<file path="config.mk">
export PLATFORM = ihp-sg13g2
export DESIGN_NAME = aes_round_engine_scheduler_flat
export DESIGN_NICKNAME = d
export VERILOG_FILES = /design/src/rtl/aes_round_engine_scheduler_if.sv /design/src/rtl/aes_round_engine_scheduler.sv /design/src/flat_wrapper.sv
export SDC_FILE = /design/constraint.sdc
export NUM_CORES = 1
export LEC_CHECK = 0
export BUFFER_PORTS_ARGS = -buffer_cell sg13g2_buf_2
export CAP_MARGIN = 25
export CORE_AREA = 22 22 462 465
export DETAILED_ROUTE_END_ITERATION = 8
export DIE_AREA = 0 0 484 487
export SETUP_SLACK_MARGIN = 0.4
export SLEW_MARGIN = 0
export SYNTH_ARGS = -nofsm -noshare
export SYNTH_HDL_FRONTEND = slang
export SYNTH_SLANG_ARGS = --single-unit
</file>
<file path="constraint.sdc">
create_clock -name i_clock -period 4.5 [get_ports i_clock]
set_clock_uncertainty 0.05 [all_clocks]
set_input_delay 1.35 -clock i_clock [delete_from_list [all_inputs] [get_ports i_clock]]
set_output_delay 1.35 -clock i_clock [all_outputs]
set_load 0.005 [all_outputs]
</file>
<file path="src/rtl/aes_round_engine_scheduler_if.sv">
// rtl/aes_round_engine_scheduler_if.sv - request, engine and result signals of the round engine scheduler
interface aes_round_engine_scheduler_if #(
  parameter int N_REQ    = 4,
  parameter int NB_STATE = 128,
  parameter int NB_ID    = 2
);
  logic [N_REQ-1:0]          i_req_valid;
  logic [N_REQ-1:0]          o_req_ready;
  logic [N_REQ*NB_STATE-1:0] i_req_state;
  logic [N_REQ*NB_STATE-1:0] i_req_data;
  logic                      o_eng_trigger;
  logic                      o_eng_valid;
  logic [NB_STATE-1:0]       o_eng_state;
  logic [NB_STATE-1:0]       i_eng_state;
  logic                      o_out_valid;
  logic                      i_out_ready;
  logic [NB_STATE-1:0]       o_out_state;
  logic [NB_ID-1:0]          o_out_id;
  logic                      o_busy;

  modport slave (
    input  i_req_valid, i_req_state, i_req_data, i_eng_state, i_out_ready,
    output o_req_ready, o_eng_trigger, o_eng_valid, o_eng_state,
    output o_out_valid, o_out_state, o_out_id, o_busy
  );

  modport master (
    output i_req_valid, i_req_state, i_req_data, i_eng_state, i_out_ready,
    input  o_req_ready, o_eng_trigger, o_eng_valid, o_eng_state,
    input  o_out_valid, o_out_state, o_out_id, o_busy
  );
endinterface

</file>
<file path="src/rtl/aes_round_engine_scheduler.sv">
// rtl/aes_round_engine_scheduler.sv - round-robin sharing of one iterative AES round engine
// One block in flight: grant, load the engine, step N_ROUNDS rounds, return cipher ^ data.
module aes_round_engine_scheduler #(
  parameter int NB_BYTE  = 8,
  parameter int N_BYTES  = 16,
  parameter int N_ROUNDS = 14,
  parameter int N_REQ    = 4,
  parameter int NB_ID    = 2
) (
  input logic i_clock,
  input logic i_reset,
  aes_round_engine_scheduler_if.slave bus
);
  localparam int NB_STATE = N_BYTES * NB_BYTE;
  localparam int NB_CAND  = NB_ID + 1;
  localparam logic [3:0]       RND_LAST = 4'(N_ROUNDS);
  localparam logic [NB_ID-1:0] ID_LAST  = NB_ID'(N_REQ - 1);

  typedef enum logic [1:0] {ST_IDLE, ST_RUN, ST_DONE} state_t;

  state_t              state_q, state_d;
  logic [3:0]          rnd_cnt_q;
  logic [NB_ID-1:0]    rr_ptr_q;
  logic [NB_ID-1:0]    id_q;
  logic [NB_ID-1:0]    out_id_q;
  logic [NB_ID-1:0]    grant_idx;
  logic [NB_STATE-1:0] data_q;
  logic [NB_STATE-1:0] out_state_q;
  logic                grant_found;
  logic                accept;
  logic [NB_CAND-1:0]  cand;
  logic [N_REQ-1:0]    req_ready;

  logic [NB_STATE-1:0] req_state_a [N_REQ];
  logic [NB_STATE-1:0] req_data_a  [N_REQ];

  for (genvar k = 0; k < N_REQ; k++) begin : g_unpack
    assign req_state_a[k] = bus.i_req_state[k*NB_STATE +: NB_STATE];
    assign req_data_a[k]  = bus.i_req_data[k*NB_STATE +: NB_STATE];
  end

  // First valid requester at or after rr_ptr, wrapping at N_REQ.
  always_comb begin
    grant_found = 1'b0;
    grant_idx   = '0;
    cand        = '0;
    for (int i = 0; i < N_REQ; i++) begin
      cand = {1'b0, rr_ptr_q} + NB_CAND'(i);
      if (cand >= NB_CAND'(N_REQ)) begin
        cand = cand - NB_CAND'(N_REQ);
      end
      if (!grant_found && bus.i_req_valid[cand[NB_ID-1:0]]) begin
        grant_found = 1'b1;
        grant_idx   = cand[NB_ID-1:0];
      end
    end
  end

  always_comb begin
    state_d           = state_q;
    accept            = 1'b0;
    req_ready         = '0;
    bus.o_eng_trigger = 1'b0;
    bus.o_eng_valid   = 1'b0;
    bus.o_eng_state   = '0;
    case (state_q)
      ST_IDLE: begin
        if (grant_found && !i_reset) begin
          req_ready[grant_idx] = 1'b1;
          bus.o_eng_trigger    = 1'b1;
          bus.o_eng_valid      = 1'b1;
          bus.o_eng_state      = req_state_a[grant_idx];
          accept               = 1'b1;
          state_d              = ST_RUN;
        end
      end
      ST_RUN: begin
        bus.o_eng_valid = !i_reset;
        if (rnd_cnt_q == RND_LAST) begin
          state_d = ST_DONE;
        end
      end
      ST_DONE: begin
        if (bus.i_out_ready) begin
          state_d = ST_IDLE;
        end
      end
      default: state_d = ST_IDLE;
    endcase
  end

  // The engine's last-round output is only valid in the final RUN cycle, so capture it there.
  always_ff @(posedge i_clock) begin
    if (i_reset) begin
      state_q     <= ST_IDLE;
      rnd_cnt_q   <= '0;
      rr_ptr_q    <= '0;
      id_q        <= '0;
      data_q      <= '0;
      out_state_q <= '0;
      out_id_q    <= '0;
    end else begin
      state_q <= state_d;
      if (accept) begin
        data_q    <= req_data_a[grant_idx];
        id_q      <= grant_idx;
        rnd_cnt_q <= 4'd1;
        rr_ptr_q  <= (grant_idx == ID_LAST) ? '0 : grant_idx + NB_ID'(1);
      end else if (state_q == ST_RUN) begin
        if (rnd_cnt_q == RND_LAST) begin
          out_state_q <= bus.i_eng_state ^ data_q;
          out_id_q    <= id_q;
          rnd_cnt_q   <= '0;
        end else begin
          rnd_cnt_q <= rnd_cnt_q + 4'd1;
        end
      end
    end
  end

  assign bus.o_req_ready = req_ready;
  assign bus.o_out_valid = (state_q == ST_DONE);
  assign bus.o_out_state = out_state_q;
  assign bus.o_out_id    = out_id_q;
  assign bus.o_busy      = (state_q != ST_IDLE);
endmodule
</file>
<file path="src/flat_wrapper.sv">
// flat-port wrapper written by rule: the top's interface ports become plain ports
module aes_round_engine_scheduler_flat 
#(
  parameter int NB_BYTE  = 8,
  parameter int N_BYTES  = 16,
  parameter int N_ROUNDS = 14,
  parameter int N_REQ    = 4,
  parameter int NB_ID    = 2
)
  (i_clock, i_reset, bus_i_req_valid, bus_i_req_state, bus_i_req_data, bus_i_eng_state, bus_i_out_ready, bus_o_req_ready, bus_o_eng_trigger, bus_o_eng_valid, bus_o_eng_state, bus_o_out_valid, bus_o_out_state, bus_o_out_id, bus_o_busy);
  aes_round_engine_scheduler_if #(.N_REQ(N_REQ), .NB_ID(NB_ID)) bus_i ();
  input logic i_clock;
  input logic i_reset;
  input wire logic [$bits(bus_i.i_req_valid)-1:0] bus_i_req_valid;
  input wire logic [$bits(bus_i.i_req_state)-1:0] bus_i_req_state;
  input wire logic [$bits(bus_i.i_req_data)-1:0] bus_i_req_data;
  input wire logic [$bits(bus_i.i_eng_state)-1:0] bus_i_eng_state;
  input wire logic [$bits(bus_i.i_out_ready)-1:0] bus_i_out_ready;
  output wire logic [$bits(bus_i.o_req_ready)-1:0] bus_o_req_ready;
  output wire logic [$bits(bus_i.o_eng_trigger)-1:0] bus_o_eng_trigger;
  output wire logic [$bits(bus_i.o_eng_valid)-1:0] bus_o_eng_valid;
  output wire logic [$bits(bus_i.o_eng_state)-1:0] bus_o_eng_state;
  output wire logic [$bits(bus_i.o_out_valid)-1:0] bus_o_out_valid;
  output wire logic [$bits(bus_i.o_out_state)-1:0] bus_o_out_state;
  output wire logic [$bits(bus_i.o_out_id)-1:0] bus_o_out_id;
  output wire logic [$bits(bus_i.o_busy)-1:0] bus_o_busy;
  assign bus_i.i_req_valid = bus_i_req_valid;
  assign bus_i.i_req_state = bus_i_req_state;
  assign bus_i.i_req_data = bus_i_req_data;
  assign bus_i.i_eng_state = bus_i_eng_state;
  assign bus_i.i_out_ready = bus_i_out_ready;
  assign bus_o_req_ready = bus_i.o_req_ready;
  assign bus_o_eng_trigger = bus_i.o_eng_trigger;
  assign bus_o_eng_valid = bus_i.o_eng_valid;
  assign bus_o_eng_state = bus_i.o_eng_state;
  assign bus_o_out_valid = bus_i.o_out_valid;
  assign bus_o_out_state = bus_i.o_out_state;
  assign bus_o_out_id = bus_i.o_out_id;
  assign bus_o_busy = bus_i.o_busy;
  aes_round_engine_scheduler #(.NB_BYTE(NB_BYTE), .N_BYTES(N_BYTES), .N_ROUNDS(N_ROUNDS), .N_REQ(N_REQ), .NB_ID(NB_ID)) u_core (.i_clock(i_clock), .i_reset(i_reset), .bus(bus_i));
endmodule
</file>
==> results.txt, run 1 <==
----------------------------------------------------
[Outcome]
  Run status ... complete, no violations

[Final layout]
  Register Area ... 13130 sq um
  Nets ... 4637
  Number of fillers in the final layout ... 13231
  Final core occ ... 26.88%
  Area of the multi-input gates ... 19260 sq um
  Area grow syn2layout ... 46.54%
  Fraction of final layout cells sized beyond drive strength 1 ... 44.56%

[Critical path]
  Reg-to-reg setup timing slack ... 1.85 ns
  Peak per-stage delay on the critical path ... 0.22 ns
  Startpoint type of the worst setup path ... input pin
  Critical path type ... input pin to output port
  Most frequent cell on the critical path ... buf_16
  Cells along the critical path ... buf_2, nor2b_2, or3_1, a21oi_2, buf_16, buf_16, buf_16, buf_16, buf_4, mux4_1, and2_1, buf_2
  Buf/Inv on CP ... 7
  Top Family by Delay on Critical Path ... buffers and inverters
  Critical path data arrival time ... 2.65 ns
  Max Fanout on Critical Path ... 8
  Data required time at the worst endpoint ... 3.10 ns
  Critical Path End Type ... output port
  CP max stage cell ... mux4_1

[Global route]
  Vias in the first global route ... 21954
  Pin count of the biggest net entering global routing ... 9
  Wire length of the first global-routing pass ... 245.7 mm
  Total congestion overflow after global routing ... 0
  GRT Overall Usage ... 10.24%
  Initial antenna violation count ... 23

[Synth]
  Syn Area/Cell ... 21.59 sq um
  Most repeated cell in the gate-level netlist after synthesis ... dfrbpq_1
  Yosys Warn Count ... 1
  Number of flip-flops and latches in the synthesized netlist ... 268
  Sequential-to-total area share from yosys stat ... 36.81%
  Largest area contributor in the synthesized netlist ... dfrbpq_1
  Top_reg_cell synth ... dfrbpq_1
  Cells after Synth ... 1652
  Portion of synthesized cell area occupied by the leading cell type ... 36.81%
  List of most frequent post-synthesis cells ... dfrbpq_1 (268), and2_1 (258), mux4_1 (256)
  Netlist Area Pre-Place ... 35670 sq um
  Largest cells by area after synthesis ... dfrbpq_1 (37%), mux4_1 (27%), and2_1 (6.6%), xnor2_1 (5.2%), a21o_1 (4.6%)
  Library cells used by synthesis ... 33

[STA]
  Number of max-fanout violations in the final report ... 0
  Count of endpoints failing hold in the final timing report ... 0
  Min Tclk post-route ... 4.048 ns
  Final Max Tran Viols ... 0
  Relative slew slack ... 78.49%
  Pin slew with the least headroom to its limit ... 0.5395 ns
  Number of failing setup endpoints in the final timing report ... 0
  Unrepaired setup endpoints after global routing ... yes
  Max frequency ... 247.0 MHz
  Final period util ... 89.97%

[Min path]
  Type of the worst min-delay path ... flip-flop to flip-flop

[Power]
  Maximum vdd ir drop ... 0.004852 V
  Power share of the sequential group ... 42.4%
  Ratio of total power to cell area ... 158.8 nW/um^2
  Total power ... 0.008301 W
  Sw Ratio ... 22.23%
  P_sw ... 0.001845 W
  Leakage power summed over all cells ... 9228 nW
  Internal ... 0.006446 W
  Share of power burned in combinational logic ... 28.5%
  Relative contribution of the clock network to total power ... 29.1%

[Die]
  Row count ... 117
  Tapcells ... 0
  Count of pins on the block boundary ... 1425
  Effective utilization at floorplan ... 18.34%
  Horiz. Die Dim ... 484 um
  DIE AREA ... 235700 sq um
  Height of the die ... 487 um
  Floorplan Core Area ... 194500 sq um

[CTS]
  Clock network latency to the later pin of the worst-skew pair ... 0.28 ns
  Clock-pin slew reported for the worst setup and hold paths after clock tree synthesis ... 0.03 ns
  Buffer depth of the longest clock path ... 3
  Root Buffer Master ... buf_16
  Clock tree from TritonCTS ... done
  Number of clock sinks ... 268
  Number of buffers created by CTS ... 43
  Number of levels in the clock H-tree ... 3
  Number of hold buffers added after CTS ... 0

[Drt]
  Via density per instance ... 5.887
  DRC violation total after the first TritonRoute iteration ... 1586
  First-pass iteration count of the detailed router ... 5
  Vias post-DR ... 20544
  Residual DRC ... 0
  Post-detailed-routing wire length ... 194.7 mm
  Average wire per cell in the routed design ... 55.78 um
  Antenna Nets Post-Route ... 0

[Place]
  Placer Congestion ... 0.7253
  Post-DP HPWL ... 177.7 mm
  # port buffers ... 1424

[Job]
  Number of max-capacitance violations reported ... 0

----------------------------------------------------
[worst paths after layout]
check | startpoint | to | cells after the start
min | u_core.id_q[0] | u_core.bus.o_out_id[0] | 2
max reg2reg | u_core.rr_ptr_q[0] | u_core.data_q[108] | 12
min reg2reg | u_core.id_q[0] | u_core.bus.o_out_id[0] | 2
max | bus_i_req_valid[0] | bus_o_eng_state[56] | 12
[flip-flops by register name, indices dropped and copies added, names as in the netlist]
name / flops
u_core.data_q: 128
u_core.rr_ptr_q: 2
u_core.rnd_cnt_q: 4
u_core.bus.o_out_state: 128
u_core.state_q: 2
u_core.id_q: 2
u_core.bus.o_out_id: 2
[cell families (layout without fill, tap and decap cells)]
| family | after synthesis | in the layout | share of synthesized area (%) |
|---|---|---|---|
| mux | 257 | 257 | 27.40 |
| simple gates | 558 | 558 | 12.96 |
| xor+xnor | 129 | 129 | 5.250 |
| flops | 268 | 268 | 36.81 |
| compound gates | 277 | 277 | 8.388 |
| other cells | 1 | 275 | 0.02035 |
| buf+inv | 162 | 1726 | 9.182 |
[power groups by stage]
stage / Clock (W) / Combinational (W) / Sequential, W
2_1_floorplan: 0 / 0.00155 / 0.00351
3_3_place_gp: 0 / 0.00225 / 0.00354
3_5_place_dp: 0 / 0.00227 / 0.00355
4_1_cts: 0.00245 / 0.00230 / 0.00352
5_1_grt: 0.00255 / 0.00248 / 0.00353
6_report: 0.00242 / 0.00236 / 0.00352
[placed cells by master, fill, tap and decap left out, types with 3 or more instances in the layout]
master,netlist,final
buf_16,27,59
buf_1,19,181
nand2_1,138,138
nor3_1,3,3
dfrbpq_1,268,268
a21o_1,129,129
nor2b_1,7,7
nand3_1,3,3
buf_2,15,1446
buf_4,59,8
buf_8,38,27
nand2b_1,4,4
or2_1,3,3
inv_1,3,3
mux4_1,256,256
tiehi,1,268
a22oi_1,3,3
nor2_1,131,131
and2_1,258,256
antennanp,0,7
a21oi_1,11,11
xnor2_1,129,129
o21ai_1,133,133
[layer usage]
metal / GRT usage [%] / vias up / wire, um / part of all wire, %
Metal4: 2.600 / 58 / 14650 / 7.5
Metal3: 17.72 / 815 / 93430 / 48
Metal2: 21.04 / 9830 / 86060 / 44
Metal5: 0.1255 / - / 528 / 0.27
Metal1: - / 9841 / - / -
[layout make-up]
type                    instances  share of cell area, %
tie cells                     268                  3.721
clock buffers                  49                  4.252
inverters                       4                0.04513
repair buffers               1672                  29.92
clock inverters                 1                0.02083
flip-flops and latches        268                  25.12
diodes                          7                0.07290
multi-input cells            1221                  36.85
[tightest hold or removal path, stage by stage (launching register included)]
cell and delay [ns]:
dfrbpq_1 0.17, nand2_1 0.04, a21oi_1 0.05
[per-stage QoR]
step | worst slack (ns) | hold slack, ns | cells | TNS [ns] | cell area [sq um]
after floorplan | 0.8595 | 0.2232 | 1919 | 0 | 37610
after global placement | 0.3010 | 0.2321 | 3424 | 0 | 49440
after detailed placement | -0.01814 | 0.2343 | 3425 | -0.04431 | 49450
after CTS | 0.3923 | 0.2427 | 3479 | 0 | 51880
after global routing | 0.3680 | 0.2618 | 3490 | 0 | 52270
final | 0.4515 | 0.2432 | 3490 | 0 | 52270
[what timing repair did]
item	CTS	global route
setup buffers	4	4
setup endpoints to repair	96	108
pin swaps	1	5
resized for setup	30	36
gates cloned	0	0
(Power assumes the default switching activity.)
==> run 2: changes to the inputs <==
- CORE_AREA: 22 22 462 465 -> 22 22 469 472
- DIE_AREA: 0 0 484 487 -> 0 0 491 494
==> results.txt, run 2 (synthesis gave the netlist of run 1 again) <==
----------------------------------------------------
[Critical path]
  Number of stages on the worst setup path ... 10 (was 12)
  Critical Path End Type ... output port (unchanged)
  Startpoint type of the worst setup path ... input pin (unchanged)
  Top Family by Delay on Critical Path ... buffers and inverters (unchanged)
  Worst R2R Path Depth ... 13 (was 12)
  Data required time at the worst endpoint ... 3.10 ns (about the same)
  Max Fanout on Critical Path ... 8 (unchanged)
  Timing endpoint of the critical path ... bus_o_eng_state[16] (was bus_o_eng_state[56])
  Critical path type ... input pin to output port (unchanged)
  Peak per-stage delay on the critical path ... 0.30 ns (was 0.22 ns)
  Critical register-to-register path startpoint ... u_core.rr_ptr_q[0] (unchanged)
  Worst reg2reg endpoint ... u_core.data_q[103] (was u_core.data_q[108])
  Buf/Inv on CP ... 5 (was 7)
  Critical path data arrival time ... 2.62 ns (was 2.65 ns)
  Cells along the critical path ... buf_16, nor2b_2, or3_1, a21oi_2, buf_8, buf_16, buf_8, mux4_1, and2_1, buf_2 (was buf_2, nor2b_2, or3_1, a21oi_2, buf_16, buf_16, buf_16, buf_16, buf_4, mux4_1, and2_1, buf_2)
  Reg-to-reg setup timing slack ... 1.45 ns (was 1.85 ns)
  CP max stage cell ... mux4_1 (unchanged)
  First element of the critical path ... bus_i_req_valid[2] (was bus_i_req_valid[0])

[Drt]
  First-pass iteration count of the detailed router ... 7 (was 5)
  Antenna Nets Post-Route ... 0 (unchanged)
  Vias post-DR ... 20759 (was 20544)
  Via density per instance ... 5.955 (was 5.887)
  DRC violation total after the first TritonRoute iteration ... 1610 (was 1586)
  Average wire per cell in the routed design ... 56.74 um (was 55.78 um)
  Post-detailed-routing wire length ... 197.8 mm (was 194.7 mm)
  Sum of Metal4 wire segment lengths after detailed routing ... 16.83 mm (was 14.65 mm)
  Metal2 wire length ... 85.03 mm (was 86.06 mm)
  Routed Metal3 length ... 95.58 mm (was 93.43 mm)
  Residual DRC ... 0 (unchanged)

[Power]
  P_sw ... 0.001847 W (was 0.001845 W)
  Leakage power summed over all cells ... 9532 nW (was 9228 nW)
  Power share of the sequential group ... 42.5% (was 42.4%)
  Relative contribution of the clock network to total power ... 29.4% (was 29.1%)
  Maximum vdd ir drop ... 0.004446 V (was 0.004852 V)
  Internal ... 0.006410 W (was 0.006446 W)
  Total power ... 0.008267 W (was 0.008301 W)
  Sw Ratio ... 22.35% (was 22.23%)
  Share of power burned in combinational logic ... 28.1% (was 28.5%)
  Ratio of total power to cell area ... 158.8 nW/um^2 (about the same)

[CTS]
  Number of buffers created by CTS ... 43 (unchanged)
  Root Buffer Master ... buf_16 (unchanged)
  Clock-pin slew reported for the worst setup and hold paths after clock tree synthesis ... 0.03 ns (about the same)
  Number of hold buffers added after CTS ... 0 (unchanged)
  Clock network latency to the later pin of the worst-skew pair ... 0.29 ns (was 0.28 ns)
  Number of clock sinks ... 268 (unchanged)
  Number of levels in the clock H-tree ... 3 (unchanged)
  Clock tree from TritonCTS ... done (unchanged)
  Buffer depth of the longest clock path ... 3 (unchanged)

[Outcome]
  Run status ... complete, no violations (unchanged)

[Final layout]
  Nets ... 4631 (was 4637)
  Area of all placed cells without fillers ... 52070 sq um (was 52270 sq um)
  Number of fillers in the final layout ... 13657 (was 13231)
  Leading cell type in the layout, fill and taps excluded ... buf_2 (unchanged)
  Most frequent cells in the layout ... buf_2 (1448), dfrbpq_1 (268), tiehi (268) (was buf_2 (1446), dfrbpq_1 (268), tiehi (268))
  Post-route non-filler standard cell count ... 3486 (was 3490)
  Area grow syn2layout ... 45.97% (was 46.54%)
  Fraction of final layout cells sized beyond drive strength 1 ... 44.64% (was 44.56%)

[Min path]
  Type of the worst min-delay path ... flip-flop to flip-flop (unchanged)
  Launch instance of the worst min-delay path ... u_core.id_q[0] (unchanged)

[Job]
  Number of max-capacitance violations reported ... 0 (unchanged)

[STA]
  Max frequency ... 248.7 MHz (was 247.0 MHz)
  Unrepaired setup endpoints after global routing ... yes (unchanged)
  Relative slew slack ... 74.40% (was 78.49%)
  Final Max Tran Viols ... 0 (unchanged)
  Min Tclk post-route ... 4.021 ns (was 4.048 ns)
  Count of endpoints failing hold in the final timing report ... 0 (unchanged)
  Number of failing setup endpoints in the final timing report ... 0 (unchanged)
  Pin slew with the least headroom to its limit ... 0.6420 ns (was 0.5395 ns)
  TNS Setup ... 0 ns (unchanged)
  Number of max-fanout violations in the final report ... 0 (unchanged)
  Setup slack of the critical path after layout ... 0.4789 ns (was 0.4515 ns)
  Final period util ... 89.36% (was 89.97%)

[Place]
  Post-DP HPWL ... 180.8 mm (was 177.7 mm)
  Setup WS pre-CTS ... 0.1099 ns (was -0.01814 ns)
  Number of placed instances, taps included ... 3425 (unchanged)
  Cell area after placement ... 49230 sq um (was 49450 sq um)
  # port buffers ... 1424 (unchanged)
  Placer Congestion ... 0.7548 (was 0.7253)

[Die]
  Row count ... 118 (was 117)
  Tapcells ... 0 (unchanged)
  Floorplan Core Area ... 199300 sq um (was 194500 sq um)
  Count of pins on the block boundary ... 1425 (unchanged)
  Effective utilization at floorplan ... 17.89% (was 18.34%)
  Height of the die ... 494 um (was 487 um)
  DIE AREA ... 242600 sq um (was 235700 sq um)
  Horiz. Die Dim ... 491 um (was 484 um)

[Global route]
  GRT Overall Usage ... 10.09% (was 10.24%)
  Pin count of the biggest net entering global routing ... 9 (unchanged)
  Initial antenna violation count ... 30 (was 23)
  Wire length of the first global-routing pass ... 248.8 mm (was 245.7 mm)
  Total congestion overflow after global routing ... 0 (unchanged)
  Vias in the first global route ... 21904 (was 21954)

----------------------------------------------------
-- run 2: cell count changes in the layout (fill, tap and decap cells not counted) --
cell       before   now
and2_1        256   254
and2_2          2     4
antennanp       7     9
buf_1         181   177
buf_16         59    55
buf_2        1446  1448
buf_4           8    11
buf_8          27    24
inv_2           1     0
inv_4           1     2
-- run 2: how the worst min path moves through the flow --
stage / to / slack (ns) / cells past startpoint
after floorplan: u_core.bus.o_out_id[0] / 0.22 / 2
after global placement: u_core.bus.o_out_id[1] / 0.24 / 2
after detailed placement: u_core.bus.o_out_id[1] / 0.24 / 2
after CTS: u_core.bus.o_out_id[0] / 0.24 / 2
after global routing: u_core.bus.o_out_id[0] / 0.26 / 2
final: u_core.bus.o_out_id[0] / 0.25 / 2
-- run 2: final cells by class --
class                           count  area (sq um)  share of cell area, %
Multi-Input combinational cell   1221         19270                  37.00
Timing Repair Buffer             1666         15420                  29.61
Sequential cell                   268         13130                  25.22
Clock buffer                       49          2223                  4.269
Tie cell                          268          1945                  3.736
Antenna cell                        9         48.99                0.09409
Inverter                            4         27.22                0.05227
Clock inverter                      1         10.89                0.02091
-- run 2: repair_timing --
| item | CTS | global route |
|---|---|---|
| resized for setup | 46 | 34 |
| setup buffers | 2 | 0 |
| cloned | 0 | 0 |
| setup endpoints to repair | 125 | 117 |
| pin swaps | 2 | 4 |
-- run 2: power by group through the flow --
stage          registers, W  clock network [W]  logic [W]
3_5_place_dp        0.00355                  0    0.00222
6_report            0.00352            0.00243    0.00232
2_1_floorplan       0.00351                  0    0.00155
4_1_cts             0.00352            0.00246    0.00226
3_3_place_gp        0.00354                  0    0.00220
5_1_grt             0.00353            0.00255    0.00242
-- run 2: stage by stage --
stage | hold WS (ns) | utilization, %
floorplan | 0.2232 | -
global placement | 0.2383 | 24.70
detailed placement | 0.2401 | 24.70
CTS | 0.2442 | 25.95
global route | 0.2551 | 26.12
finish | 0.2469 | 26.12
-- run 2: tightest hold or removal path, cell delays in order, from the launching register on --
cell and delay (ns):
dfrbpq_1 0.18, nand2_1 0.04, a21oi_1 0.05
-- run 2: routing by layer --
layer   share of wire [%]  up-vias  global-route usage, %
Metal1                  -     9832                      -
Metal2                 43     9828                  20.74
Metal3                 48     1023                  17.65
Metal4                8.5       76                  2.453
Metal5               0.18        -                      0
==> run 3: changes to the inputs <==
- ABC_AREA: unset -> 1
- CORE_AREA: 22 22 469 472 -> 22 22 468 471
- DIE_AREA: 0 0 491 494 -> 0 0 490 493
- TNS_END_PERCENT: unset -> 100
==> results.txt, run 3 <==
----------------------------------------------------
[Synth]
  Sequential-to-total area share from yosys stat ... 30.47% (was 36.81%)
  Multiplexer share of the synthesized area ... 0% (was 27.40%)
  Cells after Synth ... 3176 (was 1652)
  Top_reg_cell synth ... dfrbpq_1 (unchanged)
  Compound-gate portion of the synthesized area ... 19.70% (was 8.388%)
  Largest area contributor in the synthesized netlist ... dfrbpq_1 (unchanged)
  Simple-gate share of the synthesized area ... 30.26% (was 12.96%)
  Area share of xor/xnor cells in the synthesized design ... 4.380% (was 5.250%)
  Netlist Area Pre-Place ... 43090 sq um (was 35670 sq um)
  Largest family of logic cells by synthesized area ... simple AND/OR/NAND/NOR gates (was multiplexers)
  Largest cells by area after synthesis ... dfrbpq_1 (30%), a21oi_2 (10%), nand2_1 (7.7%), nor2_2 (6.0%), o21ai_1 (4.8%) (was dfrbpq_1 (37%), mux4_1 (27%), and2_1 (6.6%), xnor2_1 (5.2%), a21o_1 (4.6%))
  List of most frequent post-synthesis cells ... nand2_1 (460), inv_1 (344), a21oi_2 (310) (was dfrbpq_1 (268), and2_1 (258), mux4_1 (256))
  Syn Area/Cell ... 13.57 sq um (was 21.59 sq um)
  Number of flip-flops and latches in the synthesized netlist ... 268 (unchanged)
  Yosys Warn Count ... 1 (unchanged)
  Most repeated cell in the gate-level netlist after synthesis ... nand2_1 (was dfrbpq_1)
  Portion of synthesized cell area occupied by the leading cell type ... 30.47% (was 36.81%)
  Library cells used by synthesis ... 27 (was 33)

[Final layout]
  Area of the multi-input gates ... 23820 sq um (was 19270 sq um)
  Number of fillers in the final layout ... 13497 (was 13657)
  Most frequent cells in the layout ... buf_2 (1432), nand2_1 (450), a21oi_2 (346) (was buf_2 (1448), dfrbpq_1 (268), tiehi (268))
  Post-route non-filler standard cell count ... 5138 (was 3486)
  Nets ... 6283 (was 4631)
  Final core occ ... 31.59% (was 26.12%)
  Area grow syn2layout ... 45.81% (was 45.97%)
  Register Area ... 13130 sq um (unchanged)
  Fraction of final layout cells sized beyond drive strength 1 ... 48.16% (was 44.64%)
  Leading cell type in the layout, fill and taps excluded ... buf_2 (unchanged)
  Area of all placed cells without fillers ... 62820 sq um (was 52070 sq um)

[Critical path]
  Buf/Inv on CP ... 7 (was 5)
  Top Family by Delay on Critical Path ... simple AND/OR/NAND/NOR gates (was buffers and inverters)
  Peak per-stage delay on the critical path ... 0.14 ns (was 0.30 ns)
  Critical path data arrival time ... 2.81 ns (was 2.62 ns)
  Critical path type ... input pin to output port (unchanged)
  Startpoint type of the worst setup path ... input pin (unchanged)
  Critical Path End Type ... output port (unchanged)
  CP max stage cell ... nand2_2 (was mux4_1)
  Max Fanout on Critical Path ... 8 (unchanged)
  Data required time at the worst endpoint ... 3.10 ns (about the same)
  Most frequent cell on the critical path ... nand2_2
  Cells along the critical path ... buf_16, nand2_2, nand2_2, nand2_2, nand2_2, buf_1, nor2_2, nand2_2, nand2_2, nand2_2, buf_4, buf_8, buf_16, buf_1, nor2_2, a21oi_2, a21oi_2, buf_2 (was buf_16, nor2b_2, or3_1, a21oi_2, buf_8, buf_16, buf_8, mux4_1, and2_1, buf_2)

[Global route]
  Vias in the first global route ... 28421 (was 21904)
  Pin count of the biggest net entering global routing ... 9 (unchanged)
  GRT Overall Usage ... 11.00% (was 10.09%)
  Initial antenna violation count ... 22 (was 30)
  Wire length of the first global-routing pass ... 279.0 mm (was 248.8 mm)
  Total congestion overflow after global routing ... 0 (unchanged)

[Die]
  Height of the die ... 493 um (was 494 um)
  Effective utilization at floorplan ... 21.66% (was 17.89%)
  Row count ... 118 (unchanged)
  Horiz. Die Dim ... 490 um (was 491 um)
  DIE AREA ... 241600 sq um (was 242600 sq um)
  Floorplan Core Area ... 198900 sq um (was 199300 sq um)
  Tapcells ... 0 (unchanged)
  Count of pins on the block boundary ... 1425 (unchanged)

[Drt]
  First-pass iteration count of the detailed router ... 5 (was 7)
  Vias post-DR ... 28924 (was 20759)
  Post-detailed-routing wire length ... 216.4 mm (was 197.8 mm)
  Via density per instance ... 5.629 (was 5.955)
  Average wire per cell in the routed design ... 42.13 um (was 56.74 um)
  DRC violation total after the first TritonRoute iteration ... 2100 (was 1610)
  Residual DRC ... 0 (unchanged)
  Antenna Nets Post-Route ... 0 (unchanged)

[CTS]
  Number of levels in the clock H-tree ... 3 (unchanged)
  Clock tree from TritonCTS ... done (unchanged)
  Number of buffers created by CTS ... 43 (unchanged)
  Clock-pin slew reported for the worst setup and hold paths after clock tree synthesis ... 0.02 ns (was 0.03 ns)
  Buffer depth of the longest clock path ... 3 (unchanged)
  Clock network latency to the later pin of the worst-skew pair ... 0.29 ns (about the same)
  Root Buffer Master ... buf_16 (unchanged)
  Number of clock sinks ... 268 (unchanged)
  Number of hold buffers added after CTS ... 0 (unchanged)

[Place]
  Number of placed instances, taps included ... 5005 (was 3425)
  # port buffers ... 1424 (unchanged)
  Setup WS pre-CTS ... 0.1741 ns (was 0.1099 ns)
  Cell area after placement ... 56640 sq um (was 49230 sq um)
  Placer Congestion ... 0.7231 (was 0.7548)
  Post-DP HPWL ... 193.0 mm (was 180.8 mm)

[STA]
  Number of max-fanout violations in the final report ... 0 (unchanged)
  TNS Setup ... 0 ns (unchanged)
  Final period util ... 93.51% (was 89.36%)
  Setup slack of the critical path after layout ... 0.2920 ns (was 0.4789 ns)
  Number of failing setup endpoints in the final timing report ... 0 (unchanged)
  Min Tclk post-route ... 4.208 ns (was 4.021 ns)
  Unrepaired setup endpoints after global routing ... yes (unchanged)
  Final Max Tran Viols ... 0 (unchanged)
  Max frequency ... 237.6 MHz (was 248.7 MHz)
  Pin slew with the least headroom to its limit ... 0.6842 ns (was 0.6420 ns)
  Count of endpoints failing hold in the final timing report ... 0 (unchanged)
  Relative slew slack ... 72.71% (was 74.40%)

[Power]
  Sw Ratio ... 42.37% (was 22.35%)
  P_sw ... 0.008299 W (was 0.001847 W)
  Internal ... 0.01128 W (was 0.006410 W)
  Power share of the sequential group ... 20.0% (was 42.5%)
  Maximum vdd ir drop ... 0.008963 V (was 0.004446 V)
  Relative contribution of the clock network to total power ... 12.4% (was 29.4%)
  Ratio of total power to cell area ... 311.8 nW/um^2 (was 158.8 nW/um^2)
  Share of power burned in combinational logic ... 67.5% (was 28.1%)
  Leakage power summed over all cells ... 8921 nW (was 9532 nW)

[Job]
  Number of max-capacitance violations reported ... 0 (unchanged)

[Min path]
  Type of the worst min-delay path ... flip-flop to flip-flop (unchanged)

[Outcome]
  Run status ... complete, no violations (unchanged)

----------------------------------------------------
## run 3: layout make-up
cell class	instances	area share [%]
Clock inverter	1	0.01733
Clock buffer	49	3.538
Tie cell	268	3.096
Inverter	347	3.050
Timing Repair Buffer	1884	31.41
Multi-Input combinational cell	2312	37.91
Sequential cell	268	20.90
Antenna cell	9	0.07798
## run 3: cells by family after synthesis
kind of cell	after synthesis
AND/OR/NAND/NOR	1433
buffers and inverters	595
other	1
AO/OA/AOI/OAI	749
flip-flops	268
XOR/XNOR	130
## run 3: final timing paths
check	slack [ns]	depth (start not counted)	end	start
hold / removal	0.24	2	u_core.id_q[0]	u_core.id_q[0]
setup / recovery	0.29	18	bus_o_eng_state[15]	bus_i_req_valid[3]
hold reg to reg	0.24	2	u_core.id_q[0]	u_core.id_q[0]
setup reg to reg	1.07	34	u_core.data_q[78]	u_core.rr_ptr_q[0]
## run 3: power by group through the flow
stage	Sequential, W	Clock [W]	Combinational, W
after floorplan	0.00388	0	0.00864
after global placement	0.00395	0	0.0101
after detailed placement	0.00396	0	0.0102
after CTS	0.00393	0.00246	0.0116
after global routing	0.00395	0.00255	0.0142
final	0.00393	0.00243	0.0132
## run 3: timing repair
item	CTS	global route
pin swaps	44	147
resized for setup	211	170
endpoints found under the hold margin	0	0
setup buffers	34	40
setup endpoints to repair	131	152
## run 3: stage by stage
step	hold WS, ns	total power [W]
after CTS	0.2360	0.01801
final	0.2381	0.01959
after global placement	0.2283	0.01400
after global routing	0.2552	0.02074
after floorplan	0.2161	0.01252
after detailed placement	0.2310	0.01415
## run 3: layer usage
metal / routed length, um / global-route usage (%) / up-vias / part of all wire [%]
Metal1: - / - / 14025 / -
Metal2: 110900 / 27.00 / 13709 / 51
Metal5: 914 / 0.1263 / - / 0.42
Metal4: 12800 / 1.046 / 38 / 5.9
Metal3: 91880 / 16.92 / 1152 / 42
## run 3: tightest hold or removal path: stages, from the launching register on
cell	delay [ns]
dfrbpq_1	0.18
nand2_1	0.04
o21ai_1	0.04
